`config.mk`:
```
export PLATFORM = asap7
export DESIGN_NAME = led_ctrl_multi
export DESIGN_NICKNAME = d
export VERILOG_FILES = /design/src/rtl/led_ctrl_multi.sv
export SDC_FILE = /design/constraint.sdc
export NUM_CORES = 1
export LEC_CHECK = 0
export BUFFER_PORTS_ARGS = -buffer_cell BUFx2_ASAP7_75t_R
export CAP_MARGIN = 20
export CORE_MARGIN = 0.75
export CORE_UTILIZATION = 50
export CORNER = TC
export CTS_CLUSTER_DIAMETER = 40
export CTS_CLUSTER_SIZE = 8
export DETAILED_ROUTE_END_ITERATION = 8
export GPL_TIMING_DRIVEN = 0
export PLACE_DENSITY = 0.7
export SYNTH_ARGS = -nofsm -noshare
export SYNTH_HDL_FRONTEND = slang
export SYNTH_SLANG_ARGS = --single-unit
```
`constraint.sdc`:
```
# times in ps, capacitances in fF
create_clock -name clk -period 415 [get_ports clk]
set_clock_uncertainty 5 [all_clocks]
set_input_delay 41.5 -clock clk [delete_from_list [all_inputs] [get_ports clk]]
set_output_delay 41.5 -clock clk [all_outputs]
set_load 5 [all_outputs]
```
`src/rtl/led_ctrl_multi.sv`:
```
// led_ctrl_multi: debounced push button that steps a bank of LEDs through OFF/ON/BLINK/CHASE.
// Latency: 2-flop sync + DEBOUNCE_CYCLES to press_pulse, and one more edge to mode/led_on.
// Backpressure: none; the button is sampled every cycle, and presses closer than the debounce window are merged.
//
// Ports:
//   clk          system clock
//   rst          asynchronous active-high reset
//   push_button  raw active-high button, asynchronous to clk
//   led_on       registered LED drive, 1 = lit
//   mode         current mode: 0 OFF, 1 ON, 2 BLINK, 3 CHASE
//   press_pulse  one-cycle strobe per accepted press
//
// Optional feature: define LED_CTRL_LONGPRESS_EN to force OFF after LONG_CYCLES of continuous hold.

module led_ctrl_multi #(
  parameter int NUM_LEDS        = 2,
  parameter int DEBOUNCE_CYCLES = 1000000,
  parameter int TICK_CYCLES     = 12500000,
  parameter int LONG_CYCLES     = 100000000
) (
  input  logic                clk,
  input  logic                rst,
  input  logic                push_button,
  output logic [NUM_LEDS-1:0] led_on,
  output logic [1:0]          mode,
  output logic                press_pulse
);

  localparam int DB_W = (DEBOUNCE_CYCLES > 2) ? $clog2(DEBOUNCE_CYCLES) : 1;
  localparam int TK_W = (TICK_CYCLES > 2) ? $clog2(TICK_CYCLES) : 1;

  localparam logic [DB_W-1:0] DB_LAST = DB_W'(DEBOUNCE_CYCLES - 1);
  localparam logic [TK_W-1:0] TK_LAST = TK_W'(TICK_CYCLES - 1);

  typedef enum logic [1:0] {
    MODE_OFF   = 2'd0,
    MODE_ON    = 2'd1,
    MODE_BLINK = 2'd2,
    MODE_CHASE = 2'd3
  } mode_t;

  // Synchroniser and debounce state
  logic            sync_1;
  logic            btn_s;
  logic            btn_db;
  logic [DB_W-1:0] cnt;
  logic            db_hit;

  // Display state
  mode_t           state;
  mode_t           state_nxt;
  logic            mode_chg;
  logic [TK_W-1:0] tick_cnt;
  logic            tick;
  logic            phase;
  logic            phase_nxt;
  logic [NUM_LEDS-1:0] chase;
  logic [NUM_LEDS-1:0] chase_nxt;
  logic [NUM_LEDS-1:0] led_nxt;
  logic            long_hit;

  assign mode = state;

  // Two-flop synchroniser for the asynchronous button.
  always_ff @(posedge clk or posedge rst) begin
    if (rst) begin
      sync_1 <= 1'b0;
      btn_s  <= 1'b0;
    end else begin
      sync_1 <= push_button;
      btn_s  <= sync_1;
    end
  end

  // The level is accepted on the DEBOUNCE_CYCLES-th consecutive cycle that it differs.
  assign db_hit = (btn_s != btn_db) && (cnt == DB_LAST);

  always_ff @(posedge clk or posedge rst) begin
    if (rst) begin
      cnt         <= '0;
      btn_db      <= 1'b0;
      press_pulse <= 1'b0;
    end else begin
      press_pulse <= db_hit & btn_s;
      if (btn_s == btn_db) begin
        cnt <= '0;
      end else if (db_hit) begin
        btn_db <= btn_s;
        cnt    <= '0;
      end else begin
        cnt <= cnt + DB_W'(1);
      end
    end
  end

`ifdef LED_CTRL_LONGPRESS_EN
  localparam int HOLD_W = $clog2(LONG_CYCLES + 1);
  localparam logic [HOLD_W-1:0] HOLD_FIRE = HOLD_W'(LONG_CYCLES - 1);
  localparam logic [HOLD_W-1:0] HOLD_SAT  = HOLD_W'(LONG_CYCLES);

  logic [HOLD_W-1:0] hold;

  // Saturating one past the fire value makes the override happen once per hold.
  always_ff @(posedge clk or posedge rst) begin
    if (rst) begin
      hold <= '0;
    end else if (!btn_db) begin
      hold <= '0;
    end else if (hold != HOLD_SAT) begin
      hold <= hold + HOLD_W'(1);
    end
  end

  assign long_hit = (hold == HOLD_FIRE);
`else
  // LONG_CYCLES only matters when the long-press feature is built in.
  localparam int long_cycles_unused = LONG_CYCLES;
  assign long_hit = 1'b0;
`endif

  assign tick = (tick_cnt == TK_LAST);

  // Next mode: a long press overrides, otherwise each press steps the mode once.
  always_comb begin
    state_nxt = state;
    mode_chg  = 1'b0;
    if (long_hit) begin
      state_nxt = MODE_OFF;
      mode_chg  = 1'b1;
    end else if (press_pulse) begin
      mode_chg = 1'b1;
      case (state)
        MODE_OFF:   state_nxt = MODE_ON;
        MODE_ON:    state_nxt = MODE_BLINK;
        MODE_BLINK: state_nxt = MODE_CHASE;
        default:    state_nxt = MODE_OFF;
      endcase
    end
  end

  // A mode change reloads the entry pattern and swallows a coincident tick.
  always_comb begin
    phase_nxt = phase;
    chase_nxt = chase;
    if (mode_chg) begin
      phase_nxt = 1'b1;
      chase_nxt = NUM_LEDS'(1);
    end else if (tick) begin
      phase_nxt = ~phase;
      chase_nxt = {chase[NUM_LEDS-2:0], chase[NUM_LEDS-1]};
    end
  end

  // LED drive is computed from the next state so it changes on the same edge as mode.
  always_comb begin
    led_nxt = '0;
    case (state_nxt)
      MODE_OFF:   led_nxt = '0;
      MODE_ON:    led_nxt = '1;
      MODE_BLINK: led_nxt = {NUM_LEDS{phase_nxt}};
      default:    led_nxt = chase_nxt;
    endcase
  end

  always_ff @(posedge clk or posedge rst) begin
    if (rst) begin
      state    <= MODE_OFF;
      tick_cnt <= '0;
      phase    <= 1'b0;
      chase    <= '0;
      led_on   <= '0;
    end else begin
      state    <= state_nxt;
      tick_cnt <= (mode_chg || tick) ? '0 : tick_cnt + TK_W'(1);
      phase    <= phase_nxt;
      chase    <= chase_nxt;
      led_on   <= led_nxt;
    end
  end

endmodule

```
==> results of run 1 <==
==> Yosys cell counts (all sizes together) <==
cell       instances
XNOR2              2
OR2               11
AO211              1
OA31               1
AND4               3
TIEHI              1
AND2              13
OR4                7
INV               16
AND3              30
AO21               1
NOR2               6
OAI21             15
AOI21              1
DFFASRHQN         55
OR3               17
NOR3               2
OR5                8
OA21               3
AND5               1
OA211              4
NAND2             26
AOI221             1
XOR2              10
BUF                8
==> logic make-up (layout without fill, tap and decap cells) <==
logic type / after synthesis / count (layout) / share of synthesized area, %
xor gates and xnor gates: 12 / 12 / 4.98
buffers and inverters: 24 / 43 / 3.64
and+or+nand+nor: 124 / 124 / 29.6
DFF: 55 / 55 / 53.1
other: 1 / 55 / 0.111
AOI/OAI and AO/OA: 27 / 27 / 8.61
==> worst max-delay path by stage <==
stage	endpoint	slack, ps	start
final	tick_cnt[19]	57	tick_cnt[0]
after global routing	tick_cnt[20]	46	tick_cnt[1]
after CTS	tick_cnt[19]	58	tick_cnt[0]
after detailed placement	tick_cnt[19]	67	tick_cnt[0]
after global placement	tick_cnt[19]	66	tick_cnt[0]
after floorplan	tick_cnt[19]	83	tick_cnt[0]
==> area by class of cell <==
type / instances / area [sq um]
Timing Repair Buffer: 11 / 1.05
Buffer: 8 / 0.714
Multi-Input combinational cell: 163 / 16.9
Inverter: 16 / 0.729
Tap cell: 64 / 1.87
Fill cell: 412 / 30.9
Clock buffer: 6 / 0.437
Clock inverter: 2 / 0.146
Tie cell: 55 / 2.41
Sequential cell: 55 / 20.8
==> worst max-delay path: stages, from the launching register on <==
cell and delay (ps):
DFFASRHQNx1 84, OR5x1 68, OR5x2 74, OR4x1 44
BUFx6f 24, OAI21x1 12, OA211x2 29
==> flip-flops by register name (all words and copies together) (netlist names) <==
signal       count
btn_s            1
phase            1
chase            2
btn_db           1
mode             2
tick_cnt        24
cnt             20
led_on           2
press_pulse      1
sync_1           1
==> cell usage in the layout, fill, tap and decap left out, types with 2 or more instances in the layout <==
| cell | netlist | layout |
|---|---|---|
| DFFASRHQNx1 | 55 | 55 |
| TIEHIx1 | 1 | 55 |
| AND3x1 | 30 | 30 |
| NAND2x1 | 26 | 26 |
| BUFx2 | 4 | 20 |
| OR3x1 | 16 | 16 |
| OAI21x1 | 15 | 15 |
| INVx1 | 15 | 14 |
| AND2x2 | 12 | 12 |
| OR2x2 | 11 | 11 |
| XOR2x2 | 9 | 9 |
| OR5x1 | 7 | 7 |
| OR4x1 | 7 | 7 |
| NOR2x1 | 4 | 4 |
| OA211x2 | 4 | 4 |
| AND4x1 | 3 | 3 |
| OA21x2 | 3 | 3 |
| INVx2 | 1 | 2 |
| NOR3x1 | 2 | 2 |
| BUFx3 | 2 | 2 |
| NOR2x2 | 2 | 2 |
| INVx3 | 0 | 2 |
==> layer usage <==
layer,track usage (%),wire [um]
M2,15.0,217
M3,15.2,310
M4,1.71,29
M5,1.63,10
M6,0,0
M7,0,0
==> power by group <==
group	internal, mW	switching (mW)	leakage, nW
sequential	0.0896	0.00115	8.05
clock	0.0168	0.0483	0.563
combinational	0.00321	0.00845	22.4
total	0.110	0.0579	31.0
==> repair_timing <==
action,CTS,global route
hold buffers,2,1
endpoints found under the hold margin,1,1
endpoints found under the setup margin,0,0
==> run_results.csv, run 1 <==
group,metric,value,unit
final_layout,drive_above_1_share,24.1,%
setup_path,end_kind,"register",
detailed_routing,routed_wirelength,567,um
setup_path,critPathArrivalTime,397,ps
synthesis,synth_warnings,1,
place,placed_cell_area,44.3,sq um
final_layout,fin_cells,380,
final_layout,diodes,0,
setup_path,start_kind,"register",
cts,cts_resized,0,
detailed_routing,drtIter0Drc,62,
setup_path,rr_endpoint,"tick_cnt[19]",
final_layout,area_growth,15.0,%
global_route,first_global_vias,2280,
global_route,grt-ovfl-total,0,
final_layout,final_nets,318,
detailed_routing,antenna_left,0,
cts,cts_buffers,5,
cts,clk_latency,59,ps
place,dp_cells,369,
detailed_routing,detail_route.wl_per_cell,1.49,um
synthesis,synthCells,243,
power_and_ir_drop,finalPower,168,uW
timing,fmax,2790,MHz
place,place.gp.congestion,0.550,
synthesis,synth_seq_cells,55,
timing,drv_slew,0,
setup_path,reg2reg_depth,6,
timing,period_needed,358,ps
die,io-pin-count,8,
setup_path,required,454,ps
detailed_routing,viasPerCell,6.33,
flow_run,maxCapViolations,0,
die,die_area,107,sq um
detailed_routing,dr.pass1.iters,4,
die,num_rows,32,
detailed_routing,drcViolationCount,0,
place,io_buffers,7,
setup_path,critPathKind,"reg2reg",
timing,tns,0,ps
global_route,grtUsageTotal,6.92,%
cts,h-tree-depth,2,
die,fp.dieH,10.4,um
cts,clockBufferDepth,2,
cts,root_buffer,"BUFx2",
cts,cts_tree,"done",
global_route,grt_max_degree,32,
die,initial_core_util,51.6,%
synthesis,yosysTopAreaCellShare,53.1,%
synthesis,yosysSeqAreaShare,53.1,%
power_and_ir_drop,p_per_area,3710,nW/um^2
synthesis,ys_top_cells_by_area,"DFFASRHQNx1, AND3x1, NAND2x1",
setup_path,rr_startpoint,"tick_cnt[0]",
die,core,76.0,sq um
synthesis,yosys.cell_types.count,35,
die,die_w,10.4,um
timing,worst_pin_slew,136,ps
timing,fin_crit_sh,86.3,%
setup_path,worst-r2r-setup-slack,57,ps
power_and_ir_drop,leakagePower,31.0,nW
timing,hold_viol_final,0,
final_layout,final_core_util,59.4,%
place,preCtsSetupSlack,66.7,ps
power_and_ir_drop,vdd_drop_max,1660,uV
synthesis,syn_area_per_cell,0.162,sq um
status,status,"complete, no violations",
timing,setup_viol,0,
timing,worst_slack,56.8,ps
timing,relSlewSlack,57.6,%
timing,whs,0.871,ps
cts,post-cts-setup-buffer-count,0,
place,dp_hpwl,409,um
worst_hold_path,hp-class,"in2async",
synthesis,synth_area_leader_cell,"DFFASRHQNx1",
timing,rsz0062_at_grt,"no",
final_layout,fin_area,45.1,sq um
global_route,grt_pass1_wl,988,um
synthesis,synth_area,39.3,sq um
cts,clkSlewWorstSetupHoldPaths,47,ps
setup_path,cp_max_fo,9,
cts,clock-sinks,55,
detailed_routing,num_vias,2405,
No activity file was read; power rests on OpenSTA's default activity.
==> run 2: changes to the inputs <==
--- a/config.mk
+++ b/config.mk
@@ -5,6 +5,7 @@
 export SDC_FILE = /design/constraint.sdc
 export NUM_CORES = 1
 export LEC_CHECK = 0
+export ABC_AREA = 1
 export BUFFER_PORTS_ARGS = -buffer_cell BUFx2_ASAP7_75t_R
 export CAP_MARGIN = 20
 export CORE_MARGIN = 0.75
==> run 2 against run 1 <==
Synthesized cell count increased by 31%; non-clock buffer count down 3; count of clock-buffer cells in the layout stayed put; sequential share of layout area shrank 5.0 points; sequential cell count did not move; clock power decreased by 4.3%; sequential power is 0.4% lower; cell area increased by 12%; global-route usage decreased by 0.069 points.
==> run_results.csv, run 2 <==
group,metric,value,unit
status,status,"complete, no violations",
final_layout,area_growth,13.2,%
die,fp.dieH,11.0,um
timing,fin_crit_sh,74.4,%
place,place.gp.congestion,0.553,
synthesis,synth_warnings,1,
synthesis,yosys.cell_types.count,30,
synthesis,synth_area_leader_cell,"DFFASRHQNx1",
synthesis,synth_seq_cells,55,
timing,drv_slew,0,
cts,clockBufferDepth,2,
cts,h-tree-depth,2,
detailed_routing,antenna_left,0,
timing,tns,0,ps
synthesis,synth_xor_area_share,1.79,%
timing,worst_slack,106,ps
place,dp_hpwl,481,um
setup_path,reg2reg_depth,8,
place,io_buffers,7,
setup_path,end_kind,"register",
setup_path,start_kind,"register",
die,initial_core_util,51.5,%
final_layout,final_nets,394,
place,dp_cells,449,
detailed_routing,routed_wirelength,622,um
setup_path,critPathKind,"reg2reg",
final_layout,regMostFlops,"tick_cnt",
setup_path,cp_max_fo,8,
timing,rsz0062_at_grt,"no",
cts,clk_latency,59,ps
synthesis,yosysTopAreaCellShare,46.6,%
detailed_routing,wl_m4,28,um
final_layout,fin_cells,459,
detailed_routing,dr.pass1.iters,2,
detailed_routing,num_vias,2702,
global_route,first_global_vias,2618,
detailed_routing,drtIter0Drc,102,
power_and_ir_drop,p_per_area,3260,nW/um^2
final_layout,largest_register_ffs,24,
cts,root_buffer,"BUFx2",
timing,hold_viol_final,0,
final_layout,final_core_util,58.4,%
timing,period_needed,309,ps
die,io-pin-count,8,
final_layout,drive_above_1_share,21.7,%
synthesis,syn_area_per_cell,0.140,sq um
synthesis,ys_top_cells_by_area,"DFFASRHQNx1, NAND2x1, AND3x1",
final_layout,top_regs,"tick_cnt (24), cnt (20)",
global_route,grt-ovfl-total,0,
die,num_rows,34,
cts,cts_buffers,5,
global_route,grtUsageTotal,6.85,%
setup_path,critPathArrivalTime,342,ps
detailed_routing,drcViolationCount,0,
setup_path,required,448,ps
synthesis,synth_flop_cell,"DFFASRHQNx1",
place,preCtsSetupSlack,114,ps
setup_path,rr_startpoint,"tick_cnt[5]",
synthesis,yosysSeqAreaShare,46.6,%
die,die_w,11.0,um
synthesis,synthAdderAreaFrac,0,%
synthesis,synthCells,319,
power_and_ir_drop,leakagePower,36.1,nW
timing,setup_viol,0,
final_layout,diodes,0,
setup_path,crit_start,"tick_cnt[5]",
synthesis,yosys.area_share.simple,34.9,%
worst_hold_path,hp-class,"in2async",
power_and_ir_drop,vdd_drop_max,1130,uV
synthesis,synth_common_cells,"DFFASRHQNx1, INVx1, NAND2x1",
timing,relSlewSlack,59.9,%
detailed_routing,m2_length,247,um
detailed_routing,dr_wl_m3,338,um
synthesis,synth-async-reset-ratio,100,%
die,core,86.8,sq um
detailed_routing,viasPerCell,5.89,
synthesis,synth_compound_area_share,10.4,%
cts,clkSlewWorstSetupHoldPaths,49,ps
die,die_area,120,sq um
final_layout,layout_common_cells,"DFFASRHQNx1, TIEHIx1, INVx1, NAND2x1, AND3x1",
cts,clock-sinks,55,
timing,worst_pin_slew,128,ps
global_route,grt_max_degree,29,
timing,fmax,3240,MHz
synthesis,synth_comb_area_leader,"simple AND/OR/NAND/NOR gates",
cts,cts_tree,"done",
global_route,grt_pass1_wl,1100,um
synthesis,synth.most_common_cell,"DFFASRHQNx1",
synthesis,synth_area,44.7,sq um
flow_run,maxCapViolations,0,
detailed_routing,detail_route.wl_per_cell,1.36,um
[run 2: cell types whose count changed in the layout (fill, tap and decap cells not counted), moves of 13 or more]
cell,before,now
INVx1,14,45
AOI21x1,1,14
NOR2x1,4,27
AO21x1,1,14
NAND2x1,26,41
[run 2: cell families after synthesis]
family                    after synthesis
other                                   1
xor gates and xnor gates                5
and+or+nand+nor                       158
buffers and inverters                  56
DFF                                    55
AOI/OAI and AO/OA                      44
[run 2: critical path: stages (launching register included)]
cell and delay, ps:
DFFASRHQNx1 90, AND2x2 33, NAND2x1 12, NOR2x1 21, NAND3x2 28, AND2x4 36
INVx3 19, AO21x1 27, AOI21x1 13
[run 2: through the flow]
| stage | instance area [sq um] | hold WS, ps | power [mW] |
|---|---|---|---|
| detailed placement | 49.9 | 42.1 | 0.106 |
| global route | 50.6 | 0.0761 | 0.173 |
| global placement | 49.6 | 41.9 | 0.105 |
| finish | 50.6 | 0.283 | 0.165 |
| floorplan | 47.1 | 26.1 | 0.104 |
| CTS | 50.6 | 0.00881 | 0.167 |
[run 2: cell type report]
| cell class | instances | area (sq um) |
|---|---|---|
| buffer | 5 | 0.408 |
| timing repair buffer | 11 | 1.05 |
| clock buffer | 6 | 0.437 |
| multi-input combinational | 207 | 21.1 |
| fill | 480 | 36.1 |
| inverter | 51 | 2.36 |
| tie | 55 | 2.41 |
| tap | 68 | 1.98 |
| sequential | 55 | 20.8 |
| clock inverter | 1 | 0.0729 |
[run 2: timing repair]
item / CTS / global route
endpoints found under the hold margin: 1 / 1
resized for setup: 0 / 0
setup buffers: 0 / 0
hold buffers: 2 / 1
setup endpoints to repair: 0 / 0
[run 2: final timing paths]
path,slack (ps),endpoint
worst max-delay path,106,tick_cnt[17]
worst min-delay path,0.3,cnt[8]
worst max register to register,106,tick_cnt[17]
worst min register to register,34,btn_s
max in group asynchronous,320,tick_cnt[23]
min in group clk,22,sync_1
[run 2: layer usage]
| metal | part of all wire, % | GRT usage (%) | vias to the layer above |
|---|---|---|---|
| M7 | 0 | 0 | - |
| M6 | 0 | 0 | 0 |
| M5 | 1.1 | 1.38 | 0 |
| M4 | 4.5 | 1.53 | 12 |
| M3 | 54 | 14.9 | 78 |
| M2 | 40 | 15.3 | 1525 |
| M1 | - | - | 1087 |
[run 2: power by group]
group / switching [mW] / internal [mW]
combinational: 0.00949 / 0.00295
clock: 0.0465 / 0.0158
sequential: 0.000860 / 0.0895
total: 0.0568 / 0.108
==> run 3: changes to the inputs <==
--- a/config.mk
+++ b/config.mk
@@ -5,7 +5,7 @@
 export SDC_FILE = /design/constraint.sdc
 export NUM_CORES = 1
 export LEC_CHECK = 0
-export ABC_AREA = 1
+export ABC_AREA = 0
 export BUFFER_PORTS_ARGS = -buffer_cell BUFx2_ASAP7_75t_R
 export CAP_MARGIN = 20
 export CORE_MARGIN = 0.75
==> constraint.sdc (replaced) <==
# times in ps, capacitances in fF
create_clock -name clk -period 300 [get_ports clk]
set_clock_uncertainty 5 [all_clocks]
set_input_delay 30 -clock clk [delete_from_list [all_inputs] [get_ports clk]]
set_output_delay 30 -clock clk [all_outputs]
set_load 5 [all_outputs]
==> run 3 against run 2 <==
The flow now finishes with violations (setup timing); register-to-register slack got worse by 140 ps; critical endpoint is now tick_cnt[21]; first-iteration DRC count fell by 42%; highest routed layer unchanged; largest cell class is now registers; sequential cell count did not move; worst setup slack got worse by 140 ps.
==> run_results.csv, run 3 (same netlist as run 1, synthesis figures left out) <==
group,metric,value,unit
status,failed_checks,"setup timing",
global_route,grtUsageTotal,7.32,%
final_layout,final_nets,354,
power_and_ir_drop,p_int,167,uW
place,dp_cells,369,
cts,h-tree-depth,2,
timing,drv_slew,0,
timing,fin_crit_sh,111,%
power_and_ir_drop,leakagePower,39.6,nW
cts,cts_buffers,5,
place,placed_cell_area,44.4,sq um
power_and_ir_drop,finalPower,247,uW
final_layout,regMostFlops,"tick_cnt",
final_layout,layout_common_cells,"DFFASRHQNx1, TIEHIx1, BUFx3, AND3x1, NAND2x1",
timing,fmax,3010,MHz
timing,relSlewSlack,63.5,%
global_route,grt_pass1_wl,1060,um
detailed_routing,routed_wirelength,614,um
detailed_routing,drtIter0Drc,59,
global_route,grt_max_degree,31,
power_and_ir_drop,pwr-share-clk,41.7,%
worst_hold_path,hp-class,"in2reg",
final_layout,area_growth,24.2,%
cts,clk_latency,59,ps
detailed_routing,dr.pass1.iters,2,
cts,clkSlewWorstSetupHoldPaths,47,ps
cts,clockBufferDepth,2,
detailed_routing,detail_route.wl_per_cell,1.48,um
final_layout,fin_cells,416,
final_layout,diodes,0,
power_and_ir_drop,p_sw,79.1,uW
die,core,76.0,sq um
timing,rsz0062_at_grt,"yes",
global_route,first_global_vias,2422,
place,preCtsSetupSlack,-55.0,ps
setup_path,required,338,ps
setup_path,end_kind,"register",
timing,hold_viol_final,0,
setup_path,start_kind,"register",
cts,clock-sinks,55,
status,status,"finished, violations left",
final_layout,final_core_util,64.1,%
die,io-pin-count,8,
die,initial_core_util,51.6,%
place,place.gp.congestion,0.508,
detailed_routing,antenna_left,0,
final_layout,drive_above_1_share,32.1,%
setup_path,critPathArrivalTime,371,ps
timing,period_needed,332,ps
die,num_rows,32,
cts,root_buffer,"BUFx2",
final_layout,top_regs,"tick_cnt (24), cnt (20)",
flow_run,maxCapViolations,0,
place,dp_hpwl,412,um
detailed_routing,viasPerCell,6.27,
timing,worst_pin_slew,117,ps
power_and_ir_drop,p_comb_share,7.6,%
timing,worst_slack,-32.2,ps
timing,setup_viol,19,
power_and_ir_drop,seq_power_share,50.6,%
die,die_w,10.4,um
die,die_area,107,sq um
power_and_ir_drop,p_per_area,5050,nW/um^2
die,fp.dieH,10.4,um
detailed_routing,drcViolationCount,0,
power_and_ir_drop,vdd_drop_max,1740,uV
setup_path,cp_max_fo,7,
final_layout,largest_register_ffs,24,
detailed_routing,wl_m4,30,um
global_route,grt-ovfl-total,0,
power_and_ir_drop,sw_frac_of_total,32.1,%
detailed_routing,m2_length,225,um
cts,cts_tree,"done",
setup_path,critPathKind,"reg2reg",
place,io_buffers,7,
detailed_routing,dr_wl_m3,348,um
final_layout,fin_area,48.8,sq um
detailed_routing,num_vias,2609,
==> run 3: critical path, stage by stage, from the launching register on <==
cell	delay, ps
DFFASRHQNx1	72
OR5x1	62
OR5x2	69
OR4x1	44
BUFx6f	24
OAI21x1	13
OA211x2	27
==> run 3: path summary, 6_finish.rpt <==
check,cells after the start,end,slack [ps],from
setup / recovery,6,tick_cnt[21],-32,tick_cnt[3]
hold / removal,4,sync_1,10,push_button
max in group asynchronous,5,tick_cnt[9],188,rst
setup reg to reg,6,tick_cnt[21],-32,tick_cnt[3]
hold reg to reg,1,btn_s,40,sync_1
min in group asynchronous,4,phase,19,rst
==> run 3: stage by stage <==
| stage | hold slack (ps) | setup TNS, ps |
|---|---|---|
| 6_report | 10.3 | -302 |
| 5_1_grt | 7.25 | -425 |
| 4_1_cts | 0.932 | -308 |
| 3_5_place_dp | 30.5 | -885 |
| 3_3_place_gp | 30.5 | -777 |
| 2_1_floorplan | 14.6 | -289 |
==> run 3: power groups by stage <==
stage | logic (mW) | registers (mW) | clock network (mW)
6_report | 0.0189 | 0.125 | 0.103
5_1_grt | 0.0203 | 0.125 | 0.110
4_1_cts | 0.0180 | 0.125 | 0.104
3_5_place_dp | 0.0154 | 0.131 | 0
3_3_place_gp | 0.0139 | 0.131 | 0
2_1_floorplan | 0.0123 | 0.130 | 0
==> run 3: area by class of cell <==
cell class                 instances  area [sq um]
tap                               64          1.87
sequential                        55          20.8
clock buffer                       8         0.714
inverter                          16         0.729
timing repair buffer              48          4.43
tie                               55          2.41
multi-input combinational        163          17.0
buffer                             7         0.816
fill                             395          27.3
==> run 3: repair_timing <==
item	CTS	global route
endpoints found under the setup margin	35	33
hold buffers	4	1
resized for setup	7	2
endpoints found under the hold margin	26	3
pin swaps	21	9
setup buffers	23	12
==> run 3: routing by layer <==
metal  vias to the layer above  part of all wire (%)  global-route usage, %
M1                         993                     -                      -
M2                        1516                    37                   15.4
M3                          89                    57                   16.7
M4                          11                   4.9                   1.79
M5                           0                   1.5                   1.44
M6                           0                     0                      0
M7                           -                     0                      0
